**src/rtl/npu_bus_arbiter.sv**
```systemverilog
// Shared NPU data-bus arbiter: the host has fixed top priority and the PEs are served round-robin.
// Tenures have a bounded length, and idle turnaround cycles separate one driver from the next.
module npu_bus_arbiter #(
   parameter int unsigned NUM_PE     = 8,
   parameter int unsigned TURNAROUND = 1,
   parameter int unsigned MAX_BEATS  = 32
) (
   input  logic              clk,
   input  logic              rst,
   input  logic              host_req,
   input  logic              host_last,
   input  logic [NUM_PE-1:0] pe_req,
   input  logic [NUM_PE-1:0] pe_last,
   output logic              host_gnt,
   output logic [NUM_PE-1:0] pe_oe,
   output logic              gnt_valid,
   output logic [3:0]        gnt_id,
   output logic              timeout,
   output logic              bus_busy
);

   localparam int unsigned IDX_W  = 3;
   localparam int unsigned BEAT_W = 6;
   localparam int unsigned TURN_W = 2;
   localparam logic [BEAT_W-1:0] LAST_BEAT = BEAT_W'(MAX_BEATS - 1);
   localparam logic [TURN_W-1:0] LAST_TURN = TURN_W'(TURNAROUND - 1);
   localparam logic [3:0]        HOST_ID   = 4'b1000;

   typedef enum logic [1:0] {
      ST_IDLE,
      ST_GRANT,
      ST_TURN
   } state_e;

   state_e             state_q,    state_d;
   logic               host_gnt_q, host_gnt_d;
   logic [NUM_PE-1:0]  pe_oe_q,    pe_oe_d;
   logic               gnt_valid_q, gnt_valid_d;
   logic [3:0]         gnt_id_q,   gnt_id_d;
   logic               timeout_q,  timeout_d;
   logic               bus_busy_q, bus_busy_d;
   logic [IDX_W-1:0]   rr_ptr_q,   rr_ptr_d;
   logic [BEAT_W-1:0]  beat_cnt_q, beat_cnt_d;
   logic [TURN_W-1:0]  turn_cnt_q, turn_cnt_d;

   logic               pe_hit;
   logic [IDX_W-1:0]   pe_sel;
   logic [IDX_W-1:0]   cand;
   logic [IDX_W-1:0]   cur_idx;
   logic               cur_req;
   logic               cur_last;

   // Round-robin search starting at rr_ptr; the 3-bit index wraps modulo 8 by itself.
   always_comb begin
      // NOTE: every combinational output gets a default before any branch, so no latch can be inferred.
      pe_hit = 1'b0;
      pe_sel = '0;
      cand   = '0;
      for (int k = 0; k < NUM_PE; k++) begin
         cand = rr_ptr_q + IDX_W'(k);
         if (!pe_hit && pe_req[cand]) begin
            pe_hit = 1'b1;
            pe_sel = cand;
         end
      end
   end

   // Only the granted requester's req/last can influence the running tenure.
   always_comb begin
      cur_idx  = gnt_id_q[IDX_W-1:0];
      cur_req  = host_gnt_q ? host_req  : pe_req[cur_idx];
      cur_last = host_gnt_q ? host_last : pe_last[cur_idx];
   end

   always_comb begin
      state_d    = state_q;
      host_gnt_d = host_gnt_q;
      pe_oe_d    = pe_oe_q;
      gnt_id_d   = gnt_id_q;
      rr_ptr_d   = rr_ptr_q;
      beat_cnt_d = beat_cnt_q;
      turn_cnt_d = turn_cnt_q;
      timeout_d  = 1'b0;

      case (state_q)
         ST_IDLE: begin
            if (host_req) begin
               state_d    = ST_GRANT;
               host_gnt_d = 1'b1;
               gnt_id_d   = HOST_ID;
               beat_cnt_d = '0;
            end else if (pe_hit) begin
               state_d          = ST_GRANT;
               pe_oe_d          = '0;
               pe_oe_d[pe_sel]  = 1'b1;
               gnt_id_d         = {1'b0, pe_sel};
               rr_ptr_d         = pe_sel + IDX_W'(1);
               beat_cnt_d       = '0;
            end
         end

         ST_GRANT: begin
            if (!cur_req || cur_last || (beat_cnt_q == LAST_BEAT)) begin
               state_d    = ST_TURN;
               host_gnt_d = 1'b0;
               pe_oe_d    = '0;
               turn_cnt_d = '0;
               // The limit only counts as a timeout when no normal release or abort coincides with it.
               timeout_d  = cur_req && !cur_last;
            end else begin
               beat_cnt_d = beat_cnt_q + BEAT_W'(1);
            end
         end

         ST_TURN: begin
            if (turn_cnt_q == LAST_TURN) begin
               state_d = ST_IDLE;
            end else begin
               turn_cnt_d = turn_cnt_q + TURN_W'(1);
            end
         end

         default: begin
            state_d    = ST_IDLE;
            host_gnt_d = 1'b0;
            pe_oe_d    = '0;
         end
      endcase

      gnt_valid_d = host_gnt_d | (|pe_oe_d);
      bus_busy_d  = (state_d != ST_IDLE);
   end

   always_ff @(posedge clk or negedge rst) begin
      if (!rst) begin
         state_q     <= ST_IDLE;
         host_gnt_q  <= 1'b0;
         pe_oe_q     <= '0;
         gnt_valid_q <= 1'b0;
         gnt_id_q    <= '0;
         timeout_q   <= 1'b0;
         bus_busy_q  <= 1'b0;
         rr_ptr_q    <= '0;
         beat_cnt_q  <= '0;
         turn_cnt_q  <= '0;
      end else begin
         // NOTE: non-blocking assignments, so every register updates from values sampled before the edge.
         state_q     <= state_d;
         host_gnt_q  <= host_gnt_d;
         pe_oe_q     <= pe_oe_d;
         gnt_valid_q <= gnt_valid_d;
         gnt_id_q    <= gnt_id_d;
         timeout_q   <= timeout_d;
         bus_busy_q  <= bus_busy_d;
         rr_ptr_q    <= rr_ptr_d;
         beat_cnt_q  <= beat_cnt_d;
         turn_cnt_q  <= turn_cnt_d;
      end
   end

   assign host_gnt  = host_gnt_q;
   assign pe_oe     = pe_oe_q;
   assign gnt_valid = gnt_valid_q;
   assign gnt_id    = gnt_id_q;
   assign timeout   = timeout_q;
   assign bus_busy  = bus_busy_q;

endmodule
```
**config.mk**
```make
export PLATFORM = asap7
export DESIGN_NAME = npu_bus_arbiter
export DESIGN_NICKNAME = d
export VERILOG_FILES = /design/src/rtl/npu_bus_arbiter.sv
export SDC_FILE = /design/constraint.sdc
export NUM_CORES = 1
export LEC_CHECK = 0
export BUFFER_PORTS_ARGS = -buffer_cell BUFx2_ASAP7_75t_R
export CAP_MARGIN = 5
export CORE_MARGIN = 3
export CORE_UTILIZATION = 24
export CORNER = WC
export DETAILED_ROUTE_END_ITERATION = 12
export GPL_ROUTABILITY_DRIVEN = 0
export GPL_TIMING_DRIVEN = 0
export PLACE_DENSITY = 0.48
export SKIP_CTS_REPAIR_TIMING = 1
export SYNTH_ARGS = -nofsm -noshare
export SYNTH_HDL_FRONTEND = slang
export SYNTH_SLANG_ARGS = --single-unit
```
**constraint.sdc**
```tcl
# times in ps, capacitances in fF
create_clock -name clk -period 1145 [get_ports clk]
set_input_delay 229 -clock clk [delete_from_list [all_inputs] [get_ports clk]]
set_output_delay 229 -clock clk [all_outputs]
set_load 0.5 [all_outputs]
```
### Word level (Yosys, flattened, before mapping)

Index checks and enable logic that the tools add are counted.

| word-level totals | value |
|---|---|
| bits in registers | 29 |
| input bits | 20 |
| output and inout port bits | 16 |
| logic and storage cells | 134 |

| operators by class | value |
|---|---|
| $add $sub $neg | 10 |
| magnitude comparators | 11 |
| eq/ne operators | 7 |
| multiplexer cells | 63 |
| bitwise logic cells | 2 |
| reduce and logical (&&, ||, !) cells | 31 |

Operator list:

| kind | number |
|---|---|
| < comparator 3 x 4 -> 1 bit, second input constant | 10 |
| binary-select mux 1 bit (select 3 bit) | 10 |
| 2-to-1 mux 1 bit | 25 |
| 2-to-1 mux 3 bit | 8 |
| 2-to-1 mux 8 bit | 3 |
| one-hot mux 8 bit (3 select lines) | 1 |
| 2-to-1 mux 6 bit | 3 |
| adder 3 bit, second input constant | 4 |
| 2-to-1 mux 2 bit | 6 |
| one-hot mux 6 bit (2 select lines) | 1 |
| logical AND 1 bit | 9 |
| zero test 1 bit | 9 |
| AND reduction 3 bit | 3 |
| 2-to-1 mux 4 bit | 2 |
| nonzero test 2 bit | 4 |
| OR reduction 8 bit | 1 |
| adder 3 x 1 -> 3 bit, second input constant | 2 |
| adder 3 x 2 -> 3 bit, second input constant | 2 |
| adder 6 x 1 -> 6 bit, second input constant | 1 |
| equality test 6 x 5 -> 1 bit, second input constant | 1 |
| != test 2 bit, second input constant | 3 |
| one-hot mux 2 bit (3 select lines) | 1 |
| zero test 2 bit | 2 |
| one-hot mux 2 bit (2 select lines) | 1 |
| 11 further kinds | 12 |

### Longest topological paths before layout

Gate-level depths: netlist (run 1).

| logic depth | value |
|---|---|
| depth after elaboration | 33 |
| mapped depth | 15 |
| mapped depth without buffers | 11 |

### Least setup slack after synthesis (run 1)

No wires, ideal clock.

| path | value |
|---|---|
| path type | input to register |
| start | input pe_req[5] |
| end | register pe_oe_q[0] (netlist: pe_oe[0]) |
| setup time | 33.3 ps |
| arrival time | 734.0 ps |
| data required time | 1111.7 ps |
| path slack | 377.7 ps |
| stages | 11 |
| buffers on the path | 2 |
| cell sequence | NAND2x1 OA211x2 OR3x1 OA211x2 BUFx6f AND3x2 AO221x1 AOI211x1 AND2x2 AO32x1 BUFx2 |

| between the ends | value |
|---|---|
| cells in the longest elaborated chain, start to end | 31 |
| elaborated cells on any way between the ends | 61 |
| those cells by class | order compare: 2; mux: 41; reduce/logical: 18 |

RTL lines:

| what | line | RTL |
|---|---|---|
| start: declaration | 12 | `input logic [NUM_PE-1:0] pe_req,` |
| binary-select mux 1 bit (select 3 bit) | 61 | `if (!pe_hit && pe_req[cand]) begin` |
| 2-to-1 mux 1 bit (not written as such) | 61 |  |
| 2-to-1 mux 1 bit | 61 |  |
| zero test 1 bit | 61 |  |
| logical AND 1 bit | 61 |  |
| 2-to-1 mux 1 bit | 61 |  |
| zero test 1 bit | 61 |  |
| logical AND 1 bit | 61 |  |
| [16 not listed] | - |  |
| < comparator 3 x 4 -> 1 bit (not written as such) or >= comparator 3 x 1 -> 1 bit (tied branches) | 95 | `pe_oe_d[pe_sel] = 1'b1;` |
| logical AND 1 bit (not written as such) | 95 |  |
| 2-to-1 mux 1 bit (not written as such) | 95 |  |
| demux 1 bit (select 3 bit) | 95 |  |
| 2-to-1 mux 8 bit | 92 | `end else if (pe_hit) begin` |
| 2-to-1 mux 8 bit | 87 | `if (host_req) begin` |
| one-hot mux 8 bit (3 select lines) * | 85 | `case (state_q)` |
| net pe_oe_d[0] | 37 | `logic [NUM_PE-1:0] pe_oe_q, pe_oe_d;` |
| end signal: assignment | 150 | `pe_oe_q <= pe_oe_d;` |
| end: declaration | 37 |  |

Mark *: on every way through the listed nets, which the timed path passes. The rest lies on a longest branch. The select of a mux whose other input is x is not followed.
A chain may end at the register's enable or synchronous reset.

### Worst setup path in the final report (run 1)

| path | value |
|---|---|
| start | input pe_req[6] |
| end | register gnt_valid_q (netlist: gnt_valid) |

| between the ends | value |
|---|---|
| cells in the longest elaborated chain, start to end | 33 |
| elaborated cells on any way between the ends | 65 |
| those cells by class | order compare: 2; mux: 43; bitwise: 1; reduce/logical: 19 |

RTL lines:

| what | line | RTL |
|---|---|---|
| binary-select mux 1 bit (select 3 bit) | 61 |  |
| 2-to-1 mux 1 bit (not written as such) | 61 |  |
| 2-to-1 mux 1 bit | 61 |  |
| zero test 1 bit | 61 |  |
| logical AND 1 bit | 61 |  |
| 2-to-1 mux 1 bit | 61 |  |
| zero test 1 bit | 61 |  |
| logical AND 1 bit | 61 |  |
| [18 not listed] | - |  |
| 2-to-1 mux 1 bit (not written as such) | 95 |  |
| demux 1 bit (select 3 bit) | 95 |  |
| 2-to-1 mux 8 bit | 92 |  |
| 2-to-1 mux 8 bit | 87 |  |
| one-hot mux 8 bit (3 select lines) | 85 |  |
| OR reduction 8 bit | 130 | `gnt_valid_d = host_gnt_d \| (\|pe_oe_d);` |
| bitwise OR 1 bit * | 130 |  |
| net gnt_valid_d | 38 | `logic gnt_valid_q, gnt_valid_d;` |
| end signal: assignment | 151 | `gnt_valid_q <= gnt_valid_d;` |
| end: declaration | 38 |  |

Marks and branches as above.

==> run_results.csv, run 1 <==
group,metric,value,unit
status,run_status,"complete, no violations",
drt,via_count,2835,
timing,finalSetupViolCount,0,
worst_hold_path,hold_path_class,"flop to flop",
timing,slew_violations,0,
setup_path,setup.worst_path.end_class,"flop",
drt,detail_route.drc_violations,0,
yosys,synth_sequential_area_ratio,0.308,
yosys,yosys.area.top_type,"DFFASRHQNx1_ASAP7_75t_R",
floorplanning,boundary_pins,36,
timing,total_negative_setup_slack,0,ps
floorplanning,core_area,144,um2
drt,routedLengthm2,336,um
timing,transition_time_of_the_tightest_slew_check_pin,224,ps
layout,layout-drive-gt1-share,0.353,
layout,layout.cell_area.non_filler,43.2,um2
timing,min_period,780,ps
yosys,post_synth_main_area_contributors,"DFFASRHQNx1_ASAP7_75t_R (31%), INVx1_ASAP7_75t_R (5.6%), NAND2x1_ASAP7_75t_R (4.9%), AO21x1_ASAP7_75t_R (4.6%), AND2x2_ASAP7_75t_R (4.2%)",
setup_path,worst_setup_path_start_kind,"input port",
global_routing,grt_max_degree,30,
yosys,postSynthCellCount,289,
yosys,syn_avg_cell_area,0.124,um2
yosys,synth_cell_type_count,41,
clock_network,tritoncts.num_buffers,5,
layout,fin_util,0.299,
clock_network,cts_tree,"built",
place,placed_cell_area,42.1,um2
timing,setup_repair_after_global_routing_missed_its_margin,"no",
yosys,synth.ff_latch_count,29,
clock_network,clock_transition_time_at_the_flip_flop_clock_pins_of_the_worst_setup_and_hold_paths,30,ps
clock_network,cts_num_sinks,29,
global_routing,global_route_wire_length_before_repair,1370,um
global_routing,leftover_overflow_at_the_end_of_global_routing,0,
layout,antenna-diode-count,0,
drt,wl_per_cell,1.96,um
drt,dr.first_iter.drc_count,83,
yosys,synthesis.yosys.warnings,1,
yosys,synth_largest_type_area_fraction,0.308,
timing,timing.fmax,1280,MHz
setup_path,cp_data_arrival_time,848,ps
timing,timing.final.crit_share,0.681,
drt,routed-wl-m4,59,um
layout,fill_cells,716,
place,buffer_ports.inserted,35,
drt,vias_per_cell,6.33,
floorplanning,standard_cell_row_count,44,
timing,hold_viol_final,0,
clock_network,ctsLongestPathBuffers,2,
drt,number_of_routed_nets_with_antenna_violations,0,
clock_network,clock_tree.htree_level_count,2,
timing,timing.clock.skew,4.15,ps
floorplanning,chipHeight,18.2,um
floorplanning,fp.dieW,18.2,um
global_routing,globalRouteTotalUtil,0.0322,
setup_path,critical_path.max_fanout,9,
floorplanning,initial_core_util,0.248,
clock_network,cts.root.buffer_cell,"BUFx4_ASAP7_75t_R",
drt,drt-total-wl,879,um
global_routing,first_global_vias,2688,
layout,synthToLayoutAreaGrowth,20.7,%
drt,m3_wirelength,424,um
layout,num-nets-final,379,
setup_path,cp.required,1213,ps
clock_network,worst_skew_pair.late_latency,77,ps
run,cap_violations,0,
floorplanning,die-area,331,um2
timing,timing.max_slew.rel_slack,0.300,
yosys,summed_instance_area_of_the_synthesized_netlist,35.8,um2
drt,drtPass1Iterations,3,
setup_path,crit_type,"input port to flop",
place,hpwl,704,um
[placed cells by master, fill, tap and decap left out, types with 10 or more instances in the layout]
cell type	count
DFFASRHQNx1_ASAP7_75t_R	29
AND2x2_ASAP7_75t_R	17
INVx1_ASAP7_75t_R	46
NAND2x1_ASAP7_75t_R	20
OA21x2_ASAP7_75t_R	10
BUFx2_ASAP7_75t_R	45
AO21x1_ASAP7_75t_R	19
OR3x1_ASAP7_75t_R	12
AND3x1_ASAP7_75t_R	13
OA211x2_ASAP7_75t_R	11
TIEHIx1_ASAP7_75t_R	29
[layer usage]
layer	part of all wire	track usage	up-vias
M7	0	0	-
M6	0	0	0
M5	0.068	0.0136	0
M4	0.067	0.00931	34
M3	0.48	0.0651	128
M2	0.38	0.0678	1555
M1	-	-	1118
[state kept, by name (all words and copies together), names as in the netlist]
| signal | flops |
|---|---|
| gnt_valid | 1 |
| state_q | 2 |
| bus_busy | 1 |
| gnt_id | 4 |
| beat_cnt_q | 6 |
| timeout | 1 |
| host_gnt | 1 |
| turn_cnt_q | 2 |
| pe_oe | 8 |
| rr_ptr_q | 3 |
[stage by stage]
step | instances | hold WS [ps] | setup WS [ps]
floorplan | 317 | 83.2 | 378
global placement | 440 | 88.4 | 286
detailed placement | 440 | 88.5 | 285
CTS | 448 | 89.3 | 366
global route | 448 | 93.7 | 344
finish | 448 | 89.3 | 365
[worst max-delay path, cell delays in order]
cell	delay, ps
BUFx2_ASAP7_75t_R	28
AND2x2_ASAP7_75t_R	31
AO21x1_ASAP7_75t_R	33
BUFx3_ASAP7_75t_R	38
AO22x2_ASAP7_75t_R	49
AOI221x1_ASAP7_75t_R	65
AND5x2_ASAP7_75t_R	88
AOI211x1_ASAP7_75t_R	109
NAND3x1_ASAP7_75t_R	92
OAI22x1_ASAP7_75t_R	32
OR3x1_ASAP7_75t_R	49
[worst paths after layout]
path	start	end	slack [ps]	cells after the start
worst max register to register	rr_ptr_q[0]	gnt_valid	396	11
worst max-delay path	pe_req[6]	gnt_valid	365	11
min in group asynchronous	rst	beat_cnt_q[3]	183	1
worst min-delay path	beat_cnt_q[5]	beat_cnt_q[5]	89	1
max in group asynchronous	rst	beat_cnt_q[4]	916	1
worst min register to register	beat_cnt_q[5]	beat_cnt_q[5]	89	1
[cell type report]
type	count	area, um2	share of cell area
tap	88	2.57	0.0595
timing repair buffer	35	2.55	0.0591
clock buffer	8	1.06	0.0247
inverter	50	2.27	0.0527
sequential	29	11.0	0.255
multi-input combinational	191	20.8	0.481
tie	29	1.27	0.0294
buffer	18	1.66	0.0385
[cells by family after synthesis]
group,Yosys count,synth area share
AND/OR/NAND/NOR,97,0.258
AO/OA/AOI/OAI,89,0.301
buffers and inverters,68,0.110
flip-flops,29,0.308
XOR/XNOR,5,0.0224
other,1,0.00122
[synthesized netlist by cell type (all sizes together)]
cell type / instances
AOI211: 3
OA22: 2
AO221: 3
AO32: 8
NOR3: 1
INV: 50
OR2: 8
AND4: 5
NOR2: 11
XOR2: 1
AND3: 14
OA21: 10
AOI21: 4
OAI21: 9
NAND3: 2
NAND2: 20
AOI221: 2
TIEHI: 1
AO33: 1
AND5: 2
XNOR2: 4
AOI22: 2
AO211: 1
OA211: 11
AO21: 19
DFFASRHQN: 29
OR3: 12
OR4: 5
OAI22: 9
AO22: 3
AND2: 17
BUF: 18
OA33: 2
Power of run 1 is not shown: default switching activity piles up to over one toggle a cycle in this logic, so the estimate is an artifact.
==> inputs of run 2 (changes only) <==
--- a/config.mk
+++ b/config.mk
@@ -5,6 +5,7 @@
 export SDC_FILE = /design/constraint.sdc
 export NUM_CORES = 1
 export LEC_CHECK = 0
+export ABC_AREA = 1
 export BUFFER_PORTS_ARGS = -buffer_cell BUFx2_ASAP7_75t_R
 export CAP_MARGIN = 5
 export CORE_MARGIN = 3
==> constraint.sdc (replaced) <==
# times in ps, capacitances in fF
create_clock -name clk -period 735 [get_ports clk]
set_input_delay 147 -clock clk [delete_from_list [all_inputs] [get_ports clk]]
set_output_delay 147 -clock clk [all_outputs]
set_load 0.5 [all_outputs]
==> run_results.csv, run 2 <==
group,metric,value,unit
setup_path,biggest_cell_delay_along_the_critical_path,95,ps
yosys,summed_instance_area_of_the_synthesized_netlist,40.0,um2
setup_path,worst_setup_path_start_kind,"flop",
global_routing,leftover_overflow_at_the_end_of_global_routing,0,
timing,finalSetupViolCount,0,
clock_network,clock_tree.htree_level_count,2,
setup_path,critPathMostFrequentCell,"AOI21x1_ASAP7_75t_R",
setup_path,setup.worst_path.end_class,"flop",
layout,antenna-diode-count,0,
yosys,yosys.area.top_type,"DFFASRHQNx1_ASAP7_75t_R",
setup_path,timing.critical_path.cells,"BUFx12, BUFx4f, NAND2x1, XOR2x2, INVx1, AOI21x1, NOR2x2, INVx2, NOR3x2, NAND3x2, NOR2x2, NAND2x1, AOI21x1, AOI21x1, AOI21x1, NAND2x1, NOR3x1, NAND2x2",
setup_path,cell_with_the_largest_stage_delay_on_the_worst_path,"DFFASRHQNx1_ASAP7_75t_R",
drt,routed-wl-m4,63,um
global_routing,grt_max_degree,30,
layout,multi_input_area,25.2,um2
worst_hold_path,hold_path_class,"flop to flop",
floorplanning,boundary_pins,36,
run,cap_violations,0,
layout,num-nets-final,458,
timing,finalWorstSetupSlack,7.76,ps
yosys,synth_sequential_area_ratio,0.275,
drt,via_count,2940,
yosys,synth_top_cells_by_count,"INVx1_ASAP7_75t_R (66), NOR2x1_ASAP7_75t_R (43), NAND2x1_ASAP7_75t_R (40)",
yosys,synth_largest_type_area_fraction,0.275,
yosys,ys_dominant_reg_cell,"DFFASRHQNx1_ASAP7_75t_R",
setup_path,critical_path.max_fanout,6,
place,hpwl,750,um
setup_path,worst_path_dominant_cell_family,"simple AND/OR/NAND/NOR gates",
layout,layout.cells.most_common_list,"INVx1_ASAP7_75t_R (65), BUFx2_ASAP7_75t_R (57), NOR2x1_ASAP7_75t_R (38)",
timing,hold_viol_final,0,
drt,wl_per_cell,1.69,um
timing,min_period,727,ps
timing,setup_repair_after_global_routing_missed_its_margin,"yes",
timing,worst_hold_slack,81.1,ps
floorplanning,standard_cell_row_count,46,
layout,synthToLayoutAreaGrowth,25.8,%
global_routing,global_route_wire_length_before_repair,1390,um
clock_network,ctsLongestPathBuffers,2,
setup_path,critical_path.startpoint,"rr_ptr_q[0]",
place,buffer_ports.inserted,35,
floorplanning,initial_core_util,0.251,
floorplanning,chipHeight,18.9,um
setup_path,cp_data_arrival_time,775,ps
layout,most_common_cell_after_layout_fill_and_taps_aside,"INVx1_ASAP7_75t_R",
floorplanning,core_area,160,um2
layout,layout-drive-gt1-share,0.321,
timing,timing.max_slew.rel_slack,0.397,
yosys,postSynthCellCount,340,
setup_path,cp.required,783,ps
yosys,synthesis.yosys.warnings,1,
clock_network,cts_num_sinks,29,
status,run_status,"complete, no violations",
timing,timing.fmax,1380,MHz
global_routing,first_global_vias,2743,
clock_network,cts.root.buffer_cell,"BUFx4_ASAP7_75t_R",
timing,timing.clock.skew,4.61,ps
yosys,synth_cell_type_count,29,
drt,routedLengthm2,324,um
drt,number_of_routed_nets_with_antenna_violations,0,
worst_hold_path,timing.hold.worst.start,"beat_cnt_q[5]",
clock_network,cts_tree,"built",
timing,transition_time_of_the_tightest_slew_check_pin,193,ps
yosys,async_flop_share,1.00,
yosys,post_synth_main_area_contributors,"DFFASRHQNx1_ASAP7_75t_R (27%), NOR2x1_ASAP7_75t_R (9.4%), NAND2x1_ASAP7_75t_R (8.7%), AOI21x1_ASAP7_75t_R (8.5%), INVx1_ASAP7_75t_R (7.2%)",
yosys,post-synth-top-count-cell,"INVx1_ASAP7_75t_R",
setup_path,crit_type,"flop to flop",
clock_network,tritoncts.num_buffers,5,
floorplanning,die-area,358,um2
drt,drt-total-wl,896,um
layout,final-seq-area,11.0,um2
drt,drtPass1Iterations,2,
clock_network,worst_skew_pair.late_latency,77,ps
layout,largest_register_ffs,8,
layout,fill_cells,819,
drt,m3_wirelength,450,um
timing,timing.final.crit_share,0.989,
setup_path,crit_buf_inv,4,
yosys,syn_avg_cell_area,0.118,um2
drt,vias_per_cell,5.54,
drt,dr.first_iter.drc_count,12,
drt,detail_route.drc_violations,0,
clock_network,clock_transition_time_at_the_flip_flop_clock_pins_of_the_worst_setup_and_hold_paths,30,ps
setup_path,r2r-start,"rr_ptr_q[0]",
timing,slew_violations,0,
floorplanning,fp.dieW,18.9,um
global_routing,globalRouteTotalUtil,0.0298,
place,preCtsSetupSlack,-17.6,ps
yosys,synth.ff_latch_count,29,
==> run 2: final cells by class <==
class | instances | area share
plain buffers | 7 | 0.0252
clock buffers | 7 | 0.0151
clock inverters | 1 | 0.00145
inverters | 70 | 0.0649
multi-input cells | 233 | 0.501
flip-flops and latches | 29 | 0.218
well taps | 92 | 0.0533
tie cells | 29 | 0.0252
repair buffers | 63 | 0.0953
==> run 2: per-stage QoR <==
stage                      util  area, um2  TNS, ps  cells
after floorplan               -       41.2        0    368
after global placement    0.291       46.5    -32.7    495
after detailed placement  0.291       46.5    -38.5    495
after CTS                 0.296       47.3        0    503
after global routing      0.315       50.3    -26.7    531
final                     0.315       50.3        0    531
==> run 2: kinds of logic (layout without fill, tap and decap cells) <==
group                     Yosys count  after routing  share of synthesized area
DFF                                29             29                      0.275
other                               1             29                    0.00109
xor gates and xnor gates            6              6                     0.0244
buffers and inverters              77            148                      0.113
and+or+nand+nor                   135            135                      0.340
AOI/OAI and AO/OA                  92             92                      0.246
==> run 2: worst paths after layout <==
check | to | slack [ps] | cells after the start
max | gnt_valid | 8 | 18
min | beat_cnt_q[5] | 81 | 1
max reg2reg | gnt_valid | 8 | 18
min reg2reg | beat_cnt_q[5] | 81 | 1
max in group asynchronous | rr_ptr_q[2] | 589 | 1
min in group asynchronous | beat_cnt_q[3] | 102 | 1
==> run 2: routing by layer <==
layer  up-vias  part of all wire  GRT usage
M1        1229                 -          -
M5           0             0.064     0.0133
M3          78              0.50     0.0595
M4          33             0.070     0.0128
M7           -                 0          0
M2        1600              0.36     0.0593
M6           0                 0          0
Power of run 2 is left out for the same reason.
==> inputs of run 3 (changes only) <==
--- a/config.mk
+++ b/config.mk
@@ -8,13 +8,16 @@
 export ABC_AREA = 1
 export BUFFER_PORTS_ARGS = -buffer_cell BUFx2_ASAP7_75t_R
 export CAP_MARGIN = 5
+export CELL_PAD_IN_SITES_DETAIL_PLACEMENT = 0
+export CELL_PAD_IN_SITES_GLOBAL_PLACEMENT = 1
 export CORE_MARGIN = 3
 export CORE_UTILIZATION = 24
 export CORNER = WC
 export DETAILED_ROUTE_END_ITERATION = 12
 export GPL_ROUTABILITY_DRIVEN = 0
 export GPL_TIMING_DRIVEN = 0
-export PLACE_DENSITY = 0.48
+export PLACE_DENSITY = 0.55
+export SETUP_SLACK_MARGIN = 40.0
 export SKIP_CTS_REPAIR_TIMING = 1
 export SYNTH_ARGS = -nofsm -noshare
 export SYNTH_HDL_FRONTEND = slang
==> run_results.csv, run 3 (synthesized netlist as in run 2, its figures left out) <==
group,metric,value,unit
drt,number_of_routed_nets_with_antenna_violations,0,
layout,synthToLayoutAreaGrowth,26.9,%
layout,most_common_cell_after_layout_fill_and_taps_aside,"BUFx2_ASAP7_75t_R",
timing,slew_violations,0,
setup_path,biggest_cell_delay_along_the_critical_path,96,ps
setup_path,worst_path_dominant_cell_family,"simple AND/OR/NAND/NOR gates",
floorplanning,die-area,358,um2
drt,drtPass1Iterations,4,
timing,setup_repair_after_global_routing_missed_its_margin,"yes",
setup_path,timing.critical_path.cells,"BUFx12, INVx4, BUFx12f, NOR2x1, OAI21x1, AOI21x1, OAI21x1, NOR3x2, NAND3x2, NOR2x2, BUFx6f, NAND2x2, NAND3x1, NAND2x1, NOR2x1, INVx3, AO21x1, OA21x2",
layout,largest_register_ffs,8,
clock_network,cts_num_sinks,29,
worst_hold_path,hold_path_class,"flop to flop",
timing,min_period,729,ps
run,cap_violations,0,
setup_path,crit_type,"flop to flop",
setup_path,crit_buf_inv,5,
timing,finalSetupViolCount,0,
clock_network,tritoncts.num_buffers,5,
place,buffer_ports.inserted,35,
timing,timing.max_slew.rel_slack,0.406,
layout,fill_cells,817,
clock_network,clock_tree.htree_level_count,2,
worst_hold_path,timing.hold.worst.start,"beat_cnt_q[5]",
clock_network,worst_skew_pair.late_latency,78,ps
setup_path,setup.worst_path.end_class,"flop",
layout,antenna-diode-count,0,
setup_path,cell_with_the_largest_stage_delay_on_the_worst_path,"DFFASRHQNx1_ASAP7_75t_R",
timing,timing.clock.skew,4.93,ps
timing,transition_time_of_the_tightest_slew_check_pin,190,ps
clock_network,cts_tree,"built",
clock_network,clock_transition_time_at_the_flip_flop_clock_pins_of_the_worst_setup_and_hold_paths,30,ps
timing,worst_hold_slack,82.2,ps
setup_path,cp_data_arrival_time,777,ps
place,hpwl,763,um
clock_network,ctsLongestPathBuffers,2,
timing,timing.fmax,1370,MHz
setup_path,r2r-start,"rr_ptr_q[0]",
floorplanning,chipHeight,18.9,um
global_routing,global_route_wire_length_before_repair,1420,um
setup_path,critical_path.max_fanout,10,
drt,wl_per_cell,1.66,um
setup_path,ff2ff_setup_slack,6,ps
clock_network,cts.root.buffer_cell,"BUFx4_ASAP7_75t_R",
drt,drt-total-wl,894,um
layout,num-nets-final,464,
global_routing,leftover_overflow_at_the_end_of_global_routing,0,
status,run_status,"complete, no violations",
floorplanning,fp.dieW,18.9,um
drt,dr.first_iter.drc_count,42,
layout,layout-drive-gt1-share,0.326,
global_routing,grt_max_degree,30,
global_routing,first_global_vias,2804,
layout,layout.cells.most_common_list,"BUFx2_ASAP7_75t_R (63), INVx1_ASAP7_75t_R (62), NOR2x1_ASAP7_75t_R (40)",
floorplanning,core_area,160,um2
drt,detail_route.drc_violations,0,
setup_path,critical_path.startpoint,"rr_ptr_q[0]",
setup_path,cp.required,783,ps
timing,hold_viol_final,0,
drt,vias_per_cell,5.52,
floorplanning,standard_cell_row_count,46,
setup_path,worst_setup_path_start_kind,"flop",
timing,timing.final.crit_share,0.991,
floorplanning,boundary_pins,36,
floorplanning,initial_core_util,0.251,
global_routing,globalRouteTotalUtil,0.0306,
drt,via_count,2962,
## run 3: cell types whose count changed in the layout (fill, tap and decap cells not counted), moves of 2 or more
cell / delta
NOR2x2_ASAP7_75t_R: -2
INVx2_ASAP7_75t_R: +3
BUFx2_ASAP7_75t_R: +6
NAND2x2_ASAP7_75t_R: -3
INVx1_ASAP7_75t_R: -3
NOR2x1_ASAP7_75t_R: +2
NAND2x1_ASAP7_75t_R: +3
## run 3: final timing paths
| check | endpoint | cells past startpoint |
|---|---|---|
| min in group asynchronous | beat_cnt_q[2] | 1 |
| min reg2reg | beat_cnt_q[5] | 1 |
| max reg2reg | beat_cnt_q[4] | 18 |
| max | beat_cnt_q[4] | 18 |
| min | beat_cnt_q[5] | 1 |
| max in group asynchronous | gnt_id[0] | 1 |
## run 3: metrics by stage
stage	worst slack [ps]	utilization	area (um2)	setup TNS (ps)	std cells
detailed placement	-21.7	0.291	46.5	-43.5	495
global placement	-22.3	0.291	46.5	-42.7	495
floorplan	59.4	-	41.2	0	368
global route	-26.2	0.318	50.8	-106	537
finish	6.32	0.318	50.8	0	537
CTS	-3.63	0.298	47.5	-3.63	503
## run 3: area by class of cell
| type | instances | area [um2] | area share |
|---|---|---|---|
| Buffer | 7 | 1.27 | 0.0250 |
| Clock buffer | 8 | 1.06 | 0.0210 |
| Inverter | 70 | 3.28 | 0.0646 |
| Multi-Input combinational cell | 233 | 24.9 | 0.492 |
| Sequential cell | 29 | 11.0 | 0.217 |
| Tap cell | 92 | 2.68 | 0.0529 |
| Tie cell | 29 | 1.27 | 0.0250 |
| Timing Repair Buffer | 69 | 5.25 | 0.103 |
## run 3: metal layers
metal	up-vias	track usage	routed length, um
M6	0	0	0
M2	1586	0.0611	333
M4	40	0.0128	60
M3	96	0.0623	447
M5	0	0.0120	52
M7	-	0	0
M1	1240	-	-
Power of run 3 is left out for the same reason.
